**config.mk**
```make
export PLATFORM = asap7
export DESIGN_NAME = dma_chain_fsm
export DESIGN_NICKNAME = d
export VERILOG_FILES = /design/src/rtl/dma_pkg.sv /design/src/rtl/dma_desc_fifo.sv /design/src/rtl/dma_chain_fsm.sv
export SDC_FILE = /design/constraint.sdc
export NUM_CORES = 1
export LEC_CHECK = 0
export BUFFER_PORTS_ARGS = -buffer_cell BUFx2_ASAP7_75t_R
export CAP_MARGIN = 20
export CORE_AREA = 2 2 32.1 32.3
export CORNER = WC
export CTS_CLUSTER_SIZE = 28
export DETAILED_ROUTE_END_ITERATION = 12
export DIE_AREA = 0 0 34.1 34.3
export GPL_TIMING_DRIVEN = 0
export SYNTH_ARGS = -nofsm -noshare
export SYNTH_HDL_FRONTEND = slang
export SYNTH_SLANG_ARGS = --single-unit
```
**constraint.sdc**
```tcl
# times in ps, capacitances in fF
create_clock -name clk -period 1595 [get_ports clk]
set_input_delay 319 -clock clk [delete_from_list [all_inputs] [get_ports clk]]
set_output_delay 319 -clock clk [all_outputs]
set_load 1 [all_outputs]
```
**src/rtl/dma_pkg.sv**
```systemverilog
// Shared DMA types: descriptor, error and status records plus the chain FSM state encoding.
package dma_pkg;

    typedef struct packed {
        logic [31:0] src_addr;
        logic [31:0] dst_addr;
        logic [31:0] num_bytes;
    } s_dma_desc_t;

    typedef struct packed {
        logic        valid;
        logic [1:0]  err_type;
        logic [31:0] addr;
    } s_dma_error_t;

    typedef struct packed {
        logic active;
        logic done;
        logic error;
    } s_dma_status_t;

    typedef enum logic [1:0] {IDLE, RUN, DRAIN, DONE} dma_chain_st_t;

    // The AXI error outranks the read streamer, which outranks the write streamer.
    function automatic s_dma_error_t pick_first_err(input s_dma_error_t axi_err,
                                                    input s_dma_error_t rd_err,
                                                    input s_dma_error_t wr_err);
        if (axi_err.valid)     return axi_err;
        else if (rd_err.valid) return rd_err;
        else                   return wr_err;
    endfunction

endpackage

```
**src/rtl/dma_desc_fifo.sv**
```systemverilog
// Descriptor queue with push/pop/flush and a combinationally visible head entry.
module dma_desc_fifo #(
    parameter int  DEPTH = 4,
    parameter type T     = logic [7:0]
) (
    input  logic                       clk,
    input  logic                       rstn,
    input  logic                       push,
    input  logic                       pop,
    input  logic                       flush,
    input  T                           din,
    output T                           head,
    output logic [$clog2(DEPTH+1)-1:0] count,
    output logic                       full,
    output logic                       empty
);

    localparam int PW = $clog2(DEPTH);
    localparam int CW = $clog2(DEPTH+1);

    T                mem [DEPTH];
    logic [PW-1:0]   rd_ptr;
    logic [PW-1:0]   wr_ptr;
    logic [CW-1:0]   cnt;
    logic            push_ok;
    logic            pop_ok;

    assign full    = (cnt == CW'(DEPTH));
    assign empty   = (cnt == '0);
    assign push_ok = push && !full;
    assign pop_ok  = pop && !empty;
    assign head    = mem[rd_ptr];
    assign count   = cnt;

    always_ff @(posedge clk) begin
        if (push_ok) mem[wr_ptr] <= din;
    end

    // A flush drops the queued entries but keeps a descriptor accepted in the same cycle.
    always_ff @(posedge clk) begin
        if (!rstn) begin
            rd_ptr <= '0;
            wr_ptr <= '0;
            cnt    <= '0;
        end else begin
            if (push_ok) wr_ptr <= wr_ptr + PW'(1);
            if (flush) begin
                rd_ptr <= wr_ptr;
                cnt    <= push_ok ? CW'(1) : '0;
            end else begin
                if (pop_ok) rd_ptr <= rd_ptr + PW'(1);
                cnt <= cnt + CW'(push_ok) - CW'(pop_ok);
            end
        end
    end

endmodule

```
**src/rtl/dma_chain_fsm.sv**
```systemverilog
// Chained-descriptor DMA control FSM. Define DMA_CHAIN_ABORT_EN to add the dma_abort_i port.
module dma_chain_fsm
    import dma_pkg::*;
#(
    parameter int DESC_DEPTH  = 4,
    parameter int CNT_W       = 16,
    parameter bit STOP_ON_ERR = 1'b1
) (
    input  logic                            clk,
    input  logic                            rstn,
    input  logic                            desc_valid_i,
    output logic                            desc_ready_o,
    input  s_dma_desc_t                     desc_i,
    input  logic                            dma_go_i,
    output s_dma_status_t                   dma_stats_o,
    output s_dma_error_t                    dma_error_o,
    output logic [$clog2(DESC_DEPTH+1)-1:0] desc_cnt_o,
    output logic [CNT_W-1:0]                desc_done_cnt_o,
    input  logic                            axi_pend_txn_i,
    input  s_dma_error_t                    axi_txn_err_i,
    output logic                            clear_dma_o,
    output logic                            dma_active_o,
    output s_dma_desc_t                     cur_desc_o,
    output logic                            dma_stream_rd_valid_o,
    input  logic                            dma_stream_rd_done_i,
    input  s_dma_error_t                    dma_stream_rd_err_i,
    output logic                            dma_stream_wr_valid_o,
    input  logic                            dma_stream_wr_done_i,
`ifdef DMA_CHAIN_ABORT_EN
    input  logic                            dma_abort_i,
`endif
    input  s_dma_error_t                    dma_stream_wr_err_i
);

    localparam int QW = $clog2(DESC_DEPTH+1);

    dma_chain_st_t   state, next_state;
    s_dma_desc_t     head;
    s_dma_error_t    err_q;
    logic [QW-1:0]   q_cnt;
    logic [CNT_W-1:0] done_cnt;
    logic            q_full, q_empty;
    logic            push, pop, flush;
    logic            rd_done_ff, wr_done_ff;
    logic            rd_cmp, wr_cmp, has_bytes;
    logic            err_lock, err_hpn, go_clr, cnt_inc;

    assign desc_ready_o = !q_full;
    assign push         = desc_valid_i && !q_full;

    dma_desc_fifo #(
        .DEPTH (DESC_DEPTH),
        .T     (s_dma_desc_t)
    ) u_fifo (
        .clk   (clk),
        .rstn  (rstn),
        .push  (push),
        .pop   (pop),
        .flush (flush),
        .din   (desc_i),
        .head  (head),
        .count (q_cnt),
        .full  (q_full),
        .empty (q_empty)
    );

    assign has_bytes = (head.num_bytes != '0);
    assign rd_cmp    = rd_done_ff || dma_stream_rd_done_i || !has_bytes;
    assign wr_cmp    = wr_done_ff || dma_stream_wr_done_i || !has_bytes;
    assign err_hpn   = (axi_txn_err_i.valid || dma_stream_rd_err_i.valid || dma_stream_wr_err_i.valid)
                       && ((state == RUN) || (state == DRAIN));

    always_comb begin
        next_state            = state;
        pop                   = 1'b0;
        flush                 = 1'b0;
        go_clr                = 1'b0;
        cnt_inc               = 1'b0;
        clear_dma_o           = 1'b0;
        dma_stream_rd_valid_o = 1'b0;
        dma_stream_wr_valid_o = 1'b0;
        case (state)
            IDLE: begin
                if (dma_go_i) begin
                    go_clr     = 1'b1;
                    next_state = q_empty ? DRAIN : RUN;
                end
            end
            RUN: begin
                dma_stream_rd_valid_o = has_bytes && !rd_done_ff;
                dma_stream_wr_valid_o = has_bytes && !wr_done_ff;
`ifdef DMA_CHAIN_ABORT_EN
                if (dma_abort_i) begin
                    flush      = 1'b1;
                    next_state = DRAIN;
                end else
`endif
                if (STOP_ON_ERR && err_hpn) begin
                    flush      = 1'b1;
                    next_state = DRAIN;
                end else if (rd_cmp && wr_cmp) begin
                    pop        = 1'b1;
                    cnt_inc    = 1'b1;
                    next_state = ((q_cnt > QW'(1)) || push) ? RUN : DRAIN;
                end
            end
            DRAIN: begin
                if (!axi_pend_txn_i) next_state = DONE;
            end
            DONE: begin
                if (!dma_go_i) begin
                    clear_dma_o = 1'b1;
                    next_state  = IDLE;
                end
            end
            default: next_state = IDLE;
        endcase
    end

    always_ff @(posedge clk) begin
        if (!rstn) begin
            state      <= IDLE;
            rd_done_ff <= 1'b0;
            wr_done_ff <= 1'b0;
            err_lock   <= 1'b0;
            err_q      <= '0;
            done_cnt   <= '0;
        end else begin
            state <= next_state;
            if ((state != RUN) || pop || flush) begin
                rd_done_ff <= 1'b0;
                wr_done_ff <= 1'b0;
            end else begin
                if (dma_stream_rd_done_i) rd_done_ff <= 1'b1;
                if (dma_stream_wr_done_i) wr_done_ff <= 1'b1;
            end
            // Only the first error after a go is kept; the lock holds it until the next go.
            if (go_clr) begin
                err_q    <= '0;
                err_lock <= 1'b0;
                done_cnt <= '0;
            end else begin
                if (err_hpn && !err_lock) begin
                    err_q    <= pick_first_err(axi_txn_err_i, dma_stream_rd_err_i, dma_stream_wr_err_i);
                    err_lock <= 1'b1;
                end
                if (cnt_inc) done_cnt <= done_cnt + CNT_W'(1);
            end
        end
    end

    assign dma_active_o       = (state == RUN) || (state == DRAIN);
    assign dma_stats_o.active = dma_active_o;
    assign dma_stats_o.done   = (state == DONE);
    assign dma_stats_o.error  = err_q.valid;
    assign dma_error_o        = err_q;
    assign desc_cnt_o         = q_cnt;
    assign desc_done_cnt_o    = done_cnt;
    assign cur_desc_o         = q_empty ? '0 : head;

endmodule

```
=== Word-level counts from Yosys, hierarchy flattened ===
Memory sizes are Yosys's and may differ from the RTL's. A register that Yosys moved wholly into a read port is not among the register bits.
Index checks and enable logic that the tools add are counted.

* Register bits: 63
* Bits in writable memories: 384
* Logic and storage cells: 89
* Memories kept: 1

{| class="wikitable"
|+ Memory list
! memory !! words !! bits a word !! read ports !! clocked after memory_dff !! wr ports !! line !! text
|-
| u_fifo.mem || 4 || 96 || 1 || 1 || 1 || dma_desc_fifo.sv:21 || <nowiki>T mem [DEPTH];</nowiki>
|}

* Add/subtract/negate cells: 5
* $lt $le $gt $ge: 1
* Equal/unequal tests: 9
* Multiplexer cells: 30
* Bitwise logic cells: 1
* Reductions and logical operators: 31

{| class="wikitable"
|+ Operators by type and width
! operator !! number
|-
| $mux W96 || 1
|-
| $mux W35 || 2
|-
| $reduce_bool A32 Y1 || 1
|-
| $mux W2 || 11
|-
| $add A16 B1 Y16 const B || 1
|-
| $mux W1 || 14
|-
| $logic_or A1 B1 Y1 || 10
|-
| $logic_and A1 B1 Y1 || 8
|-
| $pmux W2 S4 || 1
|-
| $logic_not A1 Y1 || 6
|-
| $ne A2 B2 Y1 const B || 3
|-
| $add A2 B1 Y2 const B || 2
|-
| $eq A2 B2 Y1 const B || 2
|-
| $reduce_and A4 Y1 || 1
|-
| $reduce_or A2 Y1 || 2
|-
| $add A3 B1 Y3 || 1
|-
| $eq A3 B3 Y1 const B || 1
|-
| $gt A3 B1 Y1 const B || 1
|-
| $logic_not A3 Y1 || 1
|-
| $mux W3 || 1
|-
| $ne A3 B2 Y1 const B || 1
|-
| $sub A3 B1 Y3 || 1
|-
| $eq A2 B1 Y1 const B || 1
|-
| $logic_not A2 Y1 || 1
|-
| other kinds (3) || 3
|}

=== Logic depth before layout (Yosys ltp) ===
Gate-level depths: netlist of run 1.

* Depth in word-level cells: 12
* Gate-level depth with buffers: 16
* Gate-level depth less buffers: 12

=== Modules after synthesis ===
From an unflattened synthesis of run 1, not the netlist that was laid out.

* Cell total of the unflattened synthesis: 2,888
* Area total of the unflattened synthesis: 333.313 sq um

{| class="wikitable"
|+ By module, submodules not included
! module !! instances !! cells each !! area each (sq um)
|-
| dma_desc_fifo || 1 || 2,246 || 268.010
|-
| dma_chain_fsm || 1 || 642 || 65.304
|}

=== Least setup slack after synthesis of run 1 ===
Ideal clock, no wire load.

* Path type: input-to-reg
* Start: input port dma_stream_rd_err_i[34] (netlist bit)
* End: register u_fifo.cnt[2], in the netlist u_fifo.count[2]
* Library setup time: 29.6 ps
* Arrival time: 778.8 ps
* Required time: 1,565.4 ps
* Setup slack: 786.5 ps
* Stages on the path: 10
* Cell sequence: BUFx2 > OR3x1 > OR3x1 > AOI21x1 > OA21x2 > NOR2x1 > FAx1 > XNOR2x2 > XNOR2x2 > AND3x1

* Cells in the longest elaborated chain, start to end: 8
* Elaborated cells on any way between the ends: 10
* Classes of those cells: add/sub: 1; mux: 5; reduce/logical: 4

{| class="wikitable"
|+ RTL lines
! item !! line !! text
|-
| from (decl) || dma_chain_fsm.sv:26 || <nowiki>input s_dma_error_t dma_stream_rd_err_i,</nowiki>
|-
| $logic_or A1 B1 Y1 (*) (2 in a row) || dma_chain_fsm.sv:70 || <nowiki>assign err_hpn = (axi_txn_err_i.valid || dma_stream_rd_err_i.valid || dma_stream_wr_err_i.valid)</nowiki>
|-
| $logic_and A1 B1 Y1 (*) || dma_chain_fsm.sv:71 || <nowiki>&& ((state == RUN) || (state == DRAIN));</nowiki>
|-
| $mux W1 || dma_chain_fsm.sv:98 || <nowiki>if (STOP_ON_ERR && err_hpn) begin</nowiki>
|-
| $mux W1 || dma_chain_fsm.sv:82 || <nowiki>case (state)</nowiki>
|-
| $logic_and A1 B1 Y1 || dma_desc_fifo.sv:31 || <nowiki>assign pop_ok = pop && !empty;</nowiki>
|-
| $sub A3 B1 Y3 || dma_desc_fifo.sv:52 || <nowiki>cnt <= cnt + CW'(push_ok) - CW'(pop_ok);</nowiki>
|-
| $mux W3 (*) || dma_desc_fifo.sv:47 || <nowiki>if (flush) begin</nowiki>
|-
| to (signal assigned) || dma_desc_fifo.sv:49 || <nowiki>cnt <= push_ok ? CW'(1) : '0;</nowiki>
|-
| to (signal assigned) || dma_desc_fifo.sv:52 ||
|-
| to (decl) || dma_desc_fifo.sv:24 || <nowiki>logic [CW-1:0] cnt;</nowiki>
|}

Mark *: on every way between the ends. The rest lies on a longest branch, timed or not.
A chain may end at the register's enable or synchronous reset.

==> results of run 1 <==
worst max-delay path, delay by kind of cell, from the launching register on:
| kind | cells | cell delay [ps] |
|---|---|---|
| and+or+nand+nor | 4 | 243 |
| buffers and inverters | 4 | 175 |
| DFF | 1 | 121 |
| AOI/OAI and AO/OA | 1 | 74 |
logic make-up after synthesis:
logic type	share of synthesized area
compound gates	0.263
buf+inv	0.0986
simple gates	0.218
fa+ha+maj	0.000650
flops	0.417
xor+xnor	0.00204
area by class of cell:
type,instances,share of cell area
sequential,449,0.364
tap,278,0.0225
clock inverter,7,0.00251
multi-input combinational,1608,0.422
inverter,286,0.0348
clock buffer,42,0.0293
buffer,239,0.0511
timing repair buffer,363,0.0735
registers in the layout, indices dropped and copies added, names as in the netlist, 2 cells and up, named ones only:
name	flops
desc_done_cnt_o	16
u_fifo.rd_ptr	2
u_fifo.mem	384
state	2
u_fifo.count	3
dma_error_o	35
u_fifo.wr_ptr	2
layer usage:
layer	wire length, um	track usage
M4	988	0.0366
M3	3810	0.161
M5	474	0.0284
M2	3570	0.201
M6	4	0
M7	0	0
Yosys cell counts, drive strengths merged (2+ instances only):
master / n / area [um2]
AND2: 14 / 1.22
AND3: 17 / 1.50
AO21: 434 / 38.0
AO31: 3 / 0.700
AOI21: 5 / 0.583
BUF: 239 / 18.4
DFFHQN: 449 / 131
INV: 286 / 12.5
NAND2: 262 / 22.9
NOR2: 423 / 37.0
NOR3: 2 / 0.321
OA21: 131 / 13.4
OA211: 230 / 26.8
OAI21: 19 / 2.22
OAI22: 2 / 0.292
OR2: 15 / 1.31
OR3: 16 / 1.40
OR4: 17 / 1.74
OR5: 8 / 0.933
XNOR2: 3 / 0.481
worst max path at each step:
| stage | slack, ps | to |
|---|---|---|
| 2_1_floorplan | 787 | u_fifo.count[2] |
| 3_3_place_gp | 671 | dma_stream_wr_valid_o |
| 3_5_place_dp | 670 | dma_stream_rd_valid_o |
| 4_1_cts | 504 | dma_stream_rd_valid_o |
| 5_1_grt | 485 | dma_stream_rd_valid_o |
| 6_report | 511 | dma_stream_wr_valid_o |
stage by stage:
step | cells | util | setup slack [ps]
final | 3272 | 0.400 | 511
after global routing | 3272 | 0.400 | 485
after CTS | 3272 | 0.400 | 504
after detailed placement | 3223 | 0.387 | 670
after global placement | 3223 | 0.387 | 671
after floorplan | 2582 | - | 787
where the power goes:
group	internal [uW]	switching (uW)
Combinational	306	234
Sequential	495	91.5
Clock	110	95.3
==> reports/qor.csv, run 1 <==
metric,value,unit
cts_tree,built,
die_x,34.1,um
holdPathStages,1,
drv_slew,0,
multiInputGateArea,152,um2
ant_nets,0,
grt_overflow,0,
ff2ff_setup_slack,686,ps
hold_viol_final,0,
clockBufferDepth,3,
worstPathCellList,"INVx2, BUFx2, OA211x2, OR4x1, OR5x1, OR4x1, BUFx6f, AND3x1, BUFx2",
setup_tns,0,ps
cap_violations,0,
rsz0062_at_grt,false,
fmax,922,MHz
gp_congestion,0.559,
nNetsFinal,3183,
final_common_cell,BUFx2,
root_buffer,BUFx8,
drtPass1Iterations,5,
synthDistinctLibCells,34,
place_area,348,um2
final_cell_mix,"BUFx2 (586), DFFHQNx1 (449), AO21x1 (433), NOR2x1 (423), INVx1 (284)",
hold_class,reg2reg,
rows,111,
io_buffers,363,
syn_avg_cell_area,0.122,um2
dpl.hpwl,6.48,mm
final-seq-area,131,um2
wl_per_cell,2.71,um
rr_worst_depth,14,
drive_gt1_frac,0.352,
netlist_instances,2582,
ys.flop_type,DFFHQNx1,
setup_viol,0,
viasPerCell,7.09,
n_fill_cell,4735,
clock-skew-final,16.5,ps
grtUsageTotal,0.0869,
slowest_delay,121,ps
htreeDepth,1,
r2r-end,u_fifo.count[2],
clock_latency,145,ps
fp.dieH,34.3,um
min_from,dma_error_o[34],
ys_seq_elements,449,
grt_pass1_vias,20705,
required,1276,ps
ys_seq_area_frac,0.417,
syn_to_final_growth,14.7,%
powerDensity,3710,nW/um2
dieArea,1170,um2
grt_max_degree,23,
antenna-diode-count,0,
crit_type,reg2out,
ios,366,
hold_buffers,0,
period_share,0.680,
clkSlewWorstSetupHoldPaths,25,ps
min_period,1084,ps
slew_headroom,0.620,
p_leak,4.38,uW
postRouteWirelength,8.85,mm
ir_worst_vdd,1080,uV
cts_setup_buffers,0,
async_flop_share,0,
finalInstanceArea,360,um2
netlist_area,314,um2
critical_path_arrival,765,ps
cts_buffers,27,
postCtsResizedCells,0,
tightest_slew,121,ps
drc,0,
status,"complete, no violations",
drt_iter0_markers,492,
cp_max_fo,10,
coreArea,900,um2
dr_total_vias,23212,
hold_slack,80.8,ps
fin_total_pwr,1340,uW
synth-warning-count,1,
hold_path_end,dma_error_o[34],
critical_path.endpoint_type,output port,
crit_slowest_cell,DFFHQNx1,
start_kind,register,
clock-sinks,449,
initial_core_util,0.349,
grt_first_pass_wirelength,12.7,mm
synth.net_count,2791,
No activity file was read; power rests on OpenSTA's default activity.
==> run 2, diff against run 1 <==
--- a/config.mk
+++ b/config.mk
@@ -5,6 +5,7 @@
 export SDC_FILE = /design/constraint.sdc
 export NUM_CORES = 1
 export LEC_CHECK = 0
+export ABC_AREA = 1
 export BUFFER_PORTS_ARGS = -buffer_cell BUFx2_ASAP7_75t_R
 export CAP_MARGIN = 20
 export CORE_AREA = 2 2 32.1 32.3
==> constraint.sdc (replaced) <==
# times in ps, capacitances in fF
create_clock -name clk -period 910 [get_ports clk]
set_input_delay 182 -clock clk [delete_from_list [all_inputs] [get_ports clk]]
set_output_delay 182 -clock clk [all_outputs]
set_load 1 [all_outputs]
==> reports/qor.csv, run 2 <==
metric,value,unit
period_share,0.918,
nNetsFinal,3139,
status,"complete, no violations",
syn_avg_cell_area,0.124,um2
rsz0062_at_grt,false,
initial_core_util,0.349,
required,728,ps
drtPass1Iterations,4,
critical_path.endpoint_type,output port,
final_common_cell,AO21x1,
regMostFlops,u_fifo.mem,
grt_pass1_vias,22079,
clock-sinks,449,
wl_per_cell,2.76,um
htreeDepth,1,
min_period,836,ps
synth-warning-count,1,
finalInstanceArea,359,um2
grt_max_degree,23,
dieArea,1170,um2
ys_seq_elements,449,
viasPerCell,7.16,
netlist_instances,2537,
hold_viol_final,0,
dr_total_vias,23101,
setup_viol,0,
syn_to_final_growth,14.5,%
async_flop_share,0,
critical_path_arrival,654,ps
drv_slew,0,
ios,366,
clock-skew-final,18.5,ps
grt_first_pass_wirelength,13.0,mm
hold_class,in2reg,
drt_iter0_markers,497,
grt_overflow,0,
netlist_area,314,um2
rr_worst_depth,17,
largest_reg_flops,384,
hold_buffers,0,
gp_congestion,0.573,
hold_slack,76.0,ps
final_cell_mix,"AO21x1 (717), NOR2x1 (660), BUFx2 (577), DFFHQNx1 (449), INVx1 (115)",
cts_buffers,27,
synthTopCellsByArea,"DFFHQNx1 (42%), AO21x1 (20%), NOR2x1 (18%)",
antenna-diode-count,0,
clkSlewWorstSetupHoldPaths,26,ps
cts_tree,built,
r2r-end,u_fifo.count[2],
synthDistinctLibCells,33,
fin_total_pwr,2160,uW
slew_headroom,0.453,
place_area,348,um2
tightest_slew,175,ps
synth_top_area_share,0.417,
clock_latency,145,ps
ys_seq_area_frac,0.417,
ys.flop_type,DFFHQNx1,
ant_nets,0,
io_buffers,364,
rows,111,
synth.net_count,2746,
drive_gt1_frac,0.248,
postCtsResizedCells,0,
root_buffer,BUFx8,
ir_worst_vdd,1780,uV
fp.dieH,34.3,um
die_x,34.1,um
fmax,1200,MHz
cts_setup_buffers,0,
setup_tns,0,ps
clockBufferDepth,3,
cap_violations,0,
grtUsageTotal,0.0883,
ff2ff_setup_slack,156,ps
crit_end,dma_stream_rd_valid_o,
dpl.hpwl,6.79,mm
synth_most_common_cell,AO21x1,
yosysTopAreaCell,DFFHQNx1,
crit_type,reg2out,
powerDensity,6010,nW/um2
p_leak,4.34,uW
coreArea,900,um2
drc,0,
cp_max_fo,10,
synthTopCellsByCount,"AO21x1 (717), NOR2x1 (660), DFFHQNx1 (449)",
postRouteWirelength,8.91,mm
start_kind,register,
==> run 2: layout make-up <==
class / count / area [um2]
clock buffer: 43 / 10.3
fill: 4460 / 541
multi-input combinational: 1743 / 160
buffer: 228 / 17.8
timing repair buffer: 364 / 26.5
tap: 278 / 8.11
sequential: 449 / 131
inverter: 117 / 5.16
clock inverter: 6 / 0.437
==> run 2: logic make-up after synthesis <==
logic type	count (synthesis)	share of synthesized area
AOI/OAI and AO/OA	928	0.280
and+or+nand+nor	810	0.227
DFF	449	0.417
buffers and inverters	345	0.0733
xor gates and xnor gates	4	0.00204
adders and majority gates	1	0.000651
==> run 2: report_power, final <==
group / internal (uW) / switching, uW
Clock: 185 / 162
Combinational: 427 / 387
Sequential: 846 / 146
Total: 1460 / 694
==> run 2: stage by stage <==
step           instances   util  setup slack, ps
2_1_floorplan       2537      -              240
3_3_place_gp        3179  0.387              153
3_5_place_dp        3179  0.387              150
4_1_cts             3228  0.399             71.8
5_1_grt             3228  0.399             47.9
6_report            3228  0.399             74.3
==> run 2: worst max-delay path, cell delays in order (launching register included) <==
cell and delay (ps):
DFFHQNx1 101, INVx2 32, BUFx12f 37, BUFx6f 41
NOR2x1 23, NOR2x1 29, OAI22x1 29, NOR2x1 29
NAND2x1 31, NOR2x1 24, NAND2x1 40, AND3x1 54
BUFx2 34
==> run 2: worst min path at each step <==
stage                     from  slack (ps)           endpoint  depth (start not counted)
finish              desc_i[29]          76  u_fifo.mem[1][29]                          2
global route        desc_i[71]          67  u_fifo.mem[2][71]                          2
CTS                 desc_i[78]          67  u_fifo.mem[3][78]                          2
detailed placement  wr_done_ff          83         wr_done_ff                          1
global placement    rd_done_ff          79         rd_done_ff                          1
floorplan           rd_done_ff          77         rd_done_ff                          1
==> run 2: routing by layer <==
| metal | global-route usage | wire, um | up-vias |
|---|---|---|---|
| M1 | - | - | 9094 |
| M2 | 0.189 | 3310 | 12436 |
| M3 | 0.175 | 4110 | 1322 |
| M4 | 0.0377 | 998 | 249 |
| M5 | 0.0306 | 497 | 0 |
| M6 | 0 | 0 | 0 |
| M7 | 0 | 0 | - |
==> run 3, diff against run 2 <==
--- a/config.mk
+++ b/config.mk
@@ -5,7 +5,6 @@
 export SDC_FILE = /design/constraint.sdc
 export NUM_CORES = 1
 export LEC_CHECK = 0
-export ABC_AREA = 1
 export BUFFER_PORTS_ARGS = -buffer_cell BUFx2_ASAP7_75t_R
 export CAP_MARGIN = 20
 export CORE_AREA = 2 2 32.1 32.3
==> reports/qor.csv, run 3 (same netlist as run 1, synthesis figures left out) <==
metric,value,unit
drive_gt1_frac,0.353,
regMostFlops,u_fifo.mem,
slew_headroom,0.612,
grt_pass1_vias,20736,
p_leak,4.41,uW
largest_reg_flops,384,
final-seq-area,131,um2
dp.cells,3223,
antenna-diode-count,0,
clkSlewWorstSetupHoldPaths,30,ps
final_cell_count_no_fill,3277,
status,"complete, no violations",
clock-skew-final,17.0,ps
dp_slack,7.89,ps
ant_nets,0,
ios,366,
gp_congestion,0.559,
powerDensity,6500,nW/um2
rr_worst_depth,14,
grt_first_pass_wirelength,12.7,mm
r2r-end,u_fifo.count[2],
drt_iter0_markers,466,
cts_tree,built,
htreeDepth,1,
wl_per_cell,2.70,um
setup_viol,0,
io_buffers,363,
final.setup.worst_slack,38.3,ps
slowest_delay,105,ps
grt_overflow,0,
initial_core_util,0.349,
coreArea,900,um2
wl_m3,3.82,mm
fp.dieH,34.3,um
drv_slew,0,
min_period,872,ps
critical_path_arrival,690,ps
crit_end,dma_stream_wr_valid_o,
final_cell_mix,"BUFx2 (583), DFFHQNx1 (449), AO21x1 (433), NOR2x1 (423), INVx1 (284)",
rsz0062_at_grt,false,
required,728,ps
worstPathCellList,"INVx2, BUFx3, OA211x2, OR4x1, OR5x1, OR4x1, AND3x1, BUFx3",
ir_worst_vdd,1900,uV
cap_violations,0,
n_fill_cell,4740,
fmax,1150,MHz
final_common_cell,BUFx2,
postRouteWirelength,8.86,mm
syn_to_final_growth,14.9,%
min_from,desc_i[77],
cp_max_fo,10,
critical_path.endpoint_type,output port,
drtPass1Iterations,4,
nNetsFinal,3188,
hold_class,in2reg,
dieArea,1170,um2
dpl.hpwl,6.48,mm
start_kind,register,
rows,111,
clock-sinks,449,
grtUsageTotal,0.0869,
ff2ff_setup_slack,70,ps
hold_buffers,0,
finalInstanceArea,361,um2
clock_latency,145,ps
die_x,34.1,um
crit_slowest_cell,DFFHQNx1,
viasPerCell,7.08,
multiInputGateArea,152,um2
hold_viol_final,0,
place_area,348,um2
crit_type,reg2out,
wl_m4,984,um
clockBufferDepth,3,
fin_total_pwr,2340,uW
grt_max_degree,23,
drt-m2-wl,3.57,mm
cts_buffers,27,
tightest_slew,124,ps
dr_total_vias,23191,
period_share,0.958,
drc,0,
root_buffer,BUFx8,
-- run 3: worst min-delay path by stage --
stage,to,slack [ps],depth (start not counted)
6_report,u_fifo.mem[2][77],72,2
2_1_floorplan,dma_error_o[34],77,1
5_1_grt,u_fifo.mem[0][12],63,2
3_5_place_dp,dma_error_o[34],81,1
4_1_cts,u_fifo.mem[3][29],65,2
3_3_place_gp,dma_error_o[34],81,1
-- run 3: critical path, delay by kind of cell, from the launching register on --
| family | cells | cell delay (ps) |
|---|---|---|
| AND/OR/NAND/NOR | 4 | 263 |
| flip-flops | 1 | 105 |
| AO/OA/AOI/OAI | 1 | 64 |
| buffers and inverters | 3 | 107 |
-- run 3: timing repair --
| action | in CTS | in global routing |
|---|---|---|
| setup endpoints to repair | 2 | 3 |
| setup buffers | 3 | 3 |
| pin swaps | 3 | 2 |
| resized for setup | 14 | 2 |
-- run 3: cell type report --
cell class                 count  share of cell area
inverter                     286              0.0349
tap                          278              0.0225
sequential                   449               0.363
buffer                       238              0.0517
multi-input combinational   1608               0.421
clock buffer                  42              0.0293
clock inverter                 7             0.00251
timing repair buffer         369              0.0747
-- run 3: power breakdown --
group / internal (uW) / switching (uW) / total [uW]
combinational: 540 / 412 / 955
sequential: 868 / 160 / 1030
clock: 192 / 167 / 359
-- run 3: routing by layer --
metal,GRT usage,vias up,share of wire
M1,-,9194,-
M4,0.0366,244,0.11
M5,0.0284,4,0.054
M6,0,0,0.00045
M7,0,-,0
M2,0.201,12524,0.40
M3,0.161,1225,0.43
-- run 3: per-stage QoR --
stage	utilization	hold slack [ps]	TNS, ps
global route	0.401	63.2	0
detailed placement	0.387	81.2	0
finish	0.401	72.0	0
floorplan	-	76.9	0
CTS	0.401	65.1	-2.09
global placement	0.387	80.6	0
